--- src/rtl/fetch_unit.sv ---
// fetch_unit: PC-owning instruction-fetch sequencer (REQ -> WAIT -> HOLD, sticky HALT on misaligned target)
module fetch_unit #(
  parameter logic [31:0] RESET_PC = 32'h0000_0000,
  parameter logic [31:0] NOP_INST = 32'h0000_0013
) (
  input  logic        clk,
  input  logic        rst,
  input  logic [31:0] next_pc_in,
  output logic        imem_req_valid,
  output logic [31:0] imem_req_addr,
  input  logic        imem_req_ready,
  input  logic        imem_resp_valid,
  input  logic [31:0] imem_resp_data,
  output logic        inst_valid,
  output logic [31:0] inst,
  input  logic        inst_ready,
  output logic [31:0] pc_address,
  output logic        fetch_misaligned,
  output logic [31:0] inst_count
);
  typedef enum logic [1:0] {REQ, WAIT, HOLD, HALT} state_t;
  state_t state_q, state_d;
  logic [31:0] pc_q, pc_d, inst_q, inst_d, cnt_q, cnt_d;
  logic mis_q, mis_d;
  // next-state and registered-value updates; outputs are masked during reset
  always_comb begin
    state_d = state_q;
    pc_d = pc_q;
    inst_d = inst_q;
    cnt_d = cnt_q;
    mis_d = mis_q;
    case (state_q)
      REQ:  state_d = imem_req_ready ? WAIT : REQ;
      WAIT: if (imem_resp_valid) begin
        inst_d = imem_resp_data;
        state_d = HOLD;
      end
      HOLD: if (inst_ready) begin
        cnt_d = cnt_q + 32'd1;
        inst_d = NOP_INST;
        pc_d = (next_pc_in[1:0] == 2'b00) ? next_pc_in : pc_q;
        mis_d = next_pc_in[1:0] != 2'b00;
        state_d = (next_pc_in[1:0] == 2'b00) ? REQ : HALT;
      end
      default: state_d = HALT;
    endcase
    imem_req_valid = !rst && state_q == REQ;
    inst_valid = !rst && state_q == HOLD;
  end
  assign imem_req_addr = pc_q;
  assign pc_address = pc_q;
  assign inst = inst_q;
  assign fetch_misaligned = mis_q;
  assign inst_count = cnt_q;
  // state registers with synchronous reset
  always_ff @(posedge clk) begin
    if (rst) begin
      state_q <= REQ;
      pc_q <= RESET_PC;
      inst_q <= NOP_INST;
      cnt_q <= '0;
      mis_q <= 1'b0;
    end else begin
      state_q <= state_d;
      pc_q <= pc_d;
      inst_q <= inst_d;
      cnt_q <= cnt_d;
      mis_q <= mis_d;
    end
  end
endmodule

--- config.mk ---
export PLATFORM = ihp-sg13g2
export DESIGN_NAME = fetch_unit
export DESIGN_NICKNAME = d
export VERILOG_FILES = /design/src/rtl/fetch_unit.sv
export SDC_FILE = /design/constraint.sdc
export NUM_CORES = 1
export LEC_CHECK = 0
export BUFFER_PORTS_ARGS = -buffer_cell sg13g2_buf_2
export CORE_UTILIZATION = 53
export DETAILED_ROUTE_END_ITERATION = 16
export MAX_ROUTING_LAYER = Metal4
export PLACE_DENSITY = 0.87
export SYNTH_ARGS = -nofsm -noshare
export SYNTH_HDL_FRONTEND = slang
export SYNTH_SLANG_ARGS = --single-unit
export TNS_END_PERCENT = 30
--- constraint.sdc ---
create_clock -name clk -period 2.4 [get_ports clk]
set_clock_uncertainty 0.2 [all_clocks]
set_input_delay 0.24 -clock clk [delete_from_list [all_inputs] [get_ports clk]]
set_output_delay 0.24 -clock clk [all_outputs]
set_load 0.03 [all_outputs]
==> results.py, run 1 <==
metrics = {
    "outcome": {
        "status": "finished, violations left",
        "violations": "max-fanout violations",
    },
    "final_layout": {
        "syn2layout_area_growth_pct": 47.6,
        "n_antenna_cell": 0,
        "final_cell_count_no_fill": 836,
        "nets": 894,
        "fin_util_pct": 80.2,
        "drive_gt1_share_pct": 26.2,
        "fill_cells": 551,
    },
    "critical_path": {
        "start_kind": "input port",
        "cp_max_fo": 6,
        "cp_slowest_stage_delay_ps": 360,
        "rr_startpoint": "state_q[0]$_SDFFE_PP0P_",
        "path_class": "input port to flop",
        "r2r_setup_slack_ps": 620,
        "cp.arrival_ps": 1860,
        "cp_cell_sequence": "dlygate4sd3_1, buf_2, nand3b_1, buf_1, nor4_1, nand4_1, xor2_1, nor2_1",
        "cp_slowest_cell": "dlygate4sd3_1",
        "endpoint_kind": "flop",
        "required_ps": 2410,
        "r2r_end": "inst[12]$_SDFFE_PP0P_",
        "reg2regPathDepth": 7,
    },
    "drt": {
        "initialDrtViolationCount": 376,
        "via_per_inst": 5.46,
        "ant_nets": 0,
        "vias": 4564,
        "routed_wl_um": 22800,
        "firstDrtPassIters": 4,
        "post-route-drc-count": 0,
        "routedWlPerCell_um": 27.3,
    },
    "clock_tree": {
        "cts_sinks": 99,
        "cts_setup_buffers": 0,
        "htreeDepth": 4,
        "cts_tree": "built",
        "cts-root-buf": "buf_4",
        "clkSlewWorstSetupHoldPaths_ps": 40,
        "clockBufferDepth": 2,
        "numCtsBuffers": 17,
        "insertion_delay_ps": 330,
    },
    "timing": {
        "post-route-min-period_ps": 1850,
        "fin_hold_ws_ps": 35.5,
        "setup_tns_ps": 0,
        "drv_slew": 0,
        "drv_fanout": 1,
        "min_period_over_period_pct": 77.0,
        "worst_pin_slew_ps": 493,
        "max_freq_mhz": 541,
        "slew-limit-headroom_pct": 80.3,
        "worst_slack_ps": 552,
        "finalSetupViolCount": 0,
        "rsz0062_at_grt": "false",
        "finalHoldViolations": 0,
    },
    "synthesis": {
        "seq_area_frac_synth_pct": 59.8,
        "syn_area_sq_um": 8110,
        "synth.distinct_cells": 27,
        "synth_largest_type_area_fraction_pct": 59.8,
        "synth.largest_area_cell": "dfrbpq_1",
        "netlist_top_cells_area": "dfrbpq_1, nand2_1, nor2_1",
        "avgSynthCellArea_sq_um": 17.4,
        "postSynthCellCount": 466,
        "ys_warn_count": 1,
        "synth_seq_cells": 99,
    },
    "power": {
        "p_leak_nw": 283,
        "peakVddDrop_v": 0.00548,
        "p_per_area_nw_per_um2": 292,
    },
    "floorplanning": {
        "initial_utilization_pct": 54.4,
        "dieWidth_um": 159,
        "io_pins": 200,
        "rows": 32,
        "dieArea_sq_um": 25200,
        "die_h_um": 159,
        "core-area_sq_um": 14900,
        "taps": 0,
    },
    "place": {
        "routabilityCongestion": 0.761,
        "dp_slack_ps": 662,
        "port_buffers": 199,
        "placed_cells": 741,
        "hpwlAfterDp_um": 15700,
    },
    "run": {
        "drv.max_cap_violation_count": 0,
    },
    "min_path": {
        "whs_endpoint": "state_q[1]$_SDFFE_PP0P_",
        "min_delay_path_depth": 4,
        "hp-class": "input port to flop",
        "hold_start": "imem_resp_valid",
    },
    "global_routing": {
        "grt.overflow.total": 0,
        "grt_pass1_wl_um": 34400,
        "grt_antenna_before_repair": 0,
        "grt_pass1_vias": 4563,
        "grt_max_degree": 17,
        "grt.total_usage_pct": 16.7,
    },
}
timing repair:
action                                 in CTS  in global routing
setup endpoints to repair                   0                  0
resized for setup                           0                  0
hold buffers                               65                  0
endpoints found under the hold margin      63                  0
worst max-delay path: cells and delay by family:
family,cells,cell delay (ps)
simple gates,4,830
buf+inv,3,640
xor+xnor,1,150
kinds of logic after synthesis:
logic type,Yosys count,synth area share (%)
buf+inv,64,5.91
xor+xnor,30,5.37
other cells,1,0.0895
simple gates,201,20.2
flops,99,59.8
compound gates,71,8.65
synthesized netlist by cell type:
master	n
a22oi_1	29
and4_1	1
nor4_2	1
nand3_1	13
nor3_1	3
and2_1	9
nand4_1	12
nand3b_1	1
tiehi	1
nand2_1	73
o21ai_1	9
xor2_1	24
nand2b_1	6
buf_8	1
a221oi_1	1
and3_1	1
nor2b_1	5
or3_1	3
nor2_1	69
dfrbpq_1	99
nor4_1	3
xnor2_1	6
inv_1	5
buf_4	1
a21oi_1	32
buf_1	57
nor3_2	1
registers in the layout (all words and copies together) (netlist names):
register and flops:
state_q 2, imem_req_addr 32, inst_count 32, fetch_misaligned 1, inst 32
cell usage in the layout (no fill, tap or decap):
cell           count
and3_1             1
nand3_1           13
tiehi             99
buf_8             16
dlygate4sd3_1     65
xnor2_1            6
buf_4              1
a22oi_1           29
buf_1             36
nor4_2             1
o21ai_1            9
or3_1              3
nor4_1             3
nor3_2             1
a21oi_1           32
nand3b_1           1
inv_1             18
buf_2            200
nand2_1           73
xor2_1            24
and4_1             1
nor2b_1            5
dfrbpq_1          99
nor3_1             3
nand2b_1           6
nor2_1            69
nand4_1           12
a221oi_1           1
and2_1             9
worst max path at each step:
stage / startpoint / slack (ps) / end
floorplan: inst_count[4]$_SDFFE_PP0P_ / 840 / inst_count[27]$_SDFFE_PP0P_
global placement: imem_resp_valid / 710 / inst[11]$_SDFFE_PP0P_
detailed placement: imem_resp_valid / 660 / inst[12]$_SDFFE_PP0P_
CTS: inst_ready / 590 / inst_count[30]$_SDFFE_PP0P_
global route: inst_ready / 480 / inst_count[31]$_SDFFE_PP0P_
finish: inst_ready / 550 / inst_count[30]$_SDFFE_PP0P_
power by group:
group          switching (mW)  total, mW  internal [mW]
registers              0.0157       2.28           2.26
logic                   0.146      0.277          0.131
clock network           0.419      0.939          0.519
total                   0.581       3.50           2.92
metrics by stage:
stage | cell area (sq um) | total power [mW]
3_3_place_gp | 10400 | 2.49
3_5_place_dp | 10400 | 2.50
2_1_floorplan | 8820 | 2.41
6_report | 12000 | 3.50
4_1_cts | 12000 | 3.49
5_1_grt | 12000 | 3.59
area by class of cell:
class | count | area (sq um) | area share [%]
clock buffers | 17 | 392 | 3.27
clock inverters | 13 | 70.8 | 0.591
inverters | 5 | 27.2 | 0.227
multi-input cells | 302 | 2770 | 23.2
flip-flops and latches | 99 | 4850 | 40.5
tie cells | 99 | 719 | 6.00
repair buffers | 301 | 3140 | 26.2
per-layer routing:
layer / GRT usage, % / wire, um / vias to the layer above
Metal2: 33.5 / 12500 / 2137
Metal1: - / - / 2237
Metal4: 1.09 / 1490 / 0
Metal3: 15.8 / 8760 / 190
Metal5: - / 0 / -
Power figures use the tool's default switching activity.
==> inputs of run 2 (changes only) <==
Settings changed: CORE_UTILIZATION 53 to 49, PLACE_DENSITY 0.87 to 0.81.
Clock period 2.4 ns to 1.8 ns, I/O delays scaled along.
==> run 2 against run 1 <==
  * The flow still finishes with violations (max-fanout violations)
  * Wire length fell by 7.5%
  * Hold slack worse by 16 ps
  * Die area up 6.3%
  * Critical path depth up 1
  * Non-clock buffer count grew 21
  * Global-route usage fell by 2.2 points
  * Largest cell class unchanged
==> results.py, run 2 (synthesis results as in run 1) <==
metrics = {
    "global_routing": {
        "grt.total_usage_pct": 14.6,
        "grt_max_degree": 17,
        "grt_pass1_wl_um": 31600,
        "grt.overflow.total": 0,
        "grt_pass1_vias": 4533,
        "grt_antenna_before_repair": 0,
    },
    "run": {
        "drv.max_cap_violation_count": 0,
    },
    "critical_path": {
        "cp_max_fo": 8,
        "crit_family": "buffers and inverters",
        "cp.arrival_ps": 1750,
        "cp_slowest_cell": "dlygate4sd3_1",
        "start_kind": "input port",
        "cp_num_cells": 9,
        "critPathBufInv": 5,
        "endpoint_kind": "flop",
        "cp_slowest_stage_delay_ps": 400,
        "required_ps": 1810,
        "reg2regPathDepth": 7,
        "path_class": "input port to flop",
        "cp_cell_sequence": "dlygate4sd3_1, buf_2, nand3b_1, buf_4, or3_1, buf_2, nand2_1, a21oi_1, dlygate4sd3_1",
    },
    "place": {
        "routabilityCongestion": 0.651,
        "hpwlAfterDp_um": 15300,
        "placed_cells": 745,
        "port_buffers": 199,
    },
    "floorplanning": {
        "die_h_um": 164,
        "rows": 33,
        "taps": 0,
        "initial_utilization_pct": 50.7,
        "dieWidth_um": 164,
        "io_pins": 200,
        "dieArea_sq_um": 26800,
        "core-area_sq_um": 16000,
    },
    "drt": {
        "initialDrtViolationCount": 301,
        "routedWlPerCell_um": 24.6,
        "via_per_inst": 5.21,
        "ant_nets": 0,
        "routed_wl_um": 21100,
        "vias": 4463,
        "firstDrtPassIters": 4,
        "post-route-drc-count": 0,
    },
    "clock_tree": {
        "numCtsBuffers": 17,
        "clkSlewWorstSetupHoldPaths_ps": 40,
        "cts-root-buf": "buf_4",
        "insertion_delay_ps": 330,
        "htreeDepth": 4,
        "cts_tree": "built",
        "clockBufferDepth": 2,
        "cts_sinks": 99,
    },
    "timing": {
        "finalSetupViolCount": 0,
        "fin_hold_ws_ps": 19.9,
        "slew-limit-headroom_pct": 88.2,
        "max_freq_mhz": 576,
        "post-route-min-period_ps": 1740,
        "rsz0062_at_grt": "false",
        "worst_pin_slew_ps": 295,
        "min_period_over_period_pct": 96.5,
        "drv_slew": 0,
        "drv_fanout": 1,
        "setup_tns_ps": 0,
        "finalHoldViolations": 0,
    },
    "min_path": {
        "min_delay_path_depth": 4,
        "hp-class": "input port to flop",
    },
    "final_layout": {
        "syn2layout_area_growth_pct": 50.7,
        "final_common_cell": "buf_2",
        "drive_gt1_share_pct": 26.5,
        "fill_cells": 648,
        "final_cell_count_no_fill": 857,
        "layout_common_cells": "buf_2, dfrbpq_1, tiehi",
        "fin_util_pct": 76.5,
        "n_antenna_cell": 0,
        "nets": 915,
    },
    "power": {
        "fin_total_pwr_mw": 4.65,
        "p_per_area_nw_per_um2": 381,
        "p_leak_nw": 333,
        "peakVddDrop_v": 0.00617,
    },
    "outcome": {
        "violations": "max-fanout violations",
        "status": "finished, violations left",
    },
}
run 2: worst reg2reg max path, stage by stage (launching register included):
cell and delay [ps]:
dfrbpq_1 230, nand3b_1 130, buf_4 130, or3_1 210, buf_2 140, nand2_1 50
a21oi_1 70, dlygate4sd3_1 400
run 2: power breakdown:
part           internal, mW  switching [mW]  total (mW)
clock                 0.692           0.554        1.25
sequential             3.02          0.0191        3.04
combinational         0.180           0.189       0.369
total                  3.89           0.761        4.65
run 2: what timing repair did:
item                                   4_1_cts  5_1_grt
gates resized for setup                      0        5
endpoints found under the hold margin       70        0
setup endpoints to repair                    0        8
hold buffers                                74        0
setup buffers                                0        8
run 2: routing by layer:
metal	up-vias	routed length, um	share of wire (%)	track usage, %
Metal1	2279	-	-	-
Metal2	2035	11700	55	28.9
Metal3	149	8470	40	14.3
Metal4	0	926	4.4	0.582
Metal5	-	0	0	-
run 2: final timing paths:
kind                            startpoint                             end  slack [ps]
max                             inst_ready  imem_req_addr[23]$_SDFFE_PP0P_          60
min                          next_pc_in[1]         state_q[1]$_SDFFE_PP0P_          20
max reg2reg        state_q[1]$_SDFFE_PP0P_  imem_req_addr[23]$_SDFFE_PP0P_         120
min reg2reg  imem_req_addr[1]$_SDFFE_PP0P_   imem_req_addr[1]$_SDFFE_PP0P_         110
run 2: cell type report:
cell class,count,area (sq um),share of cell area (%)
multi-input cells,302,2770,22.7
tie cells,99,719,5.88
inverters,5,27.2,0.223
clock inverters,13,70.8,0.579
flip-flops and latches,99,4850,39.7
clock buffers,17,392,3.21
repair buffers,322,3390,27.7
run 2: metrics by stage:
step | setup slack, ps | instance area, sq um
finish | 62.5 | 12200
CTS | 15.8 | 12200
detailed placement | 157 | 10500
global placement | 190 | 10500
global route | 5.44 | 12200
floorplan | 238 | 8820
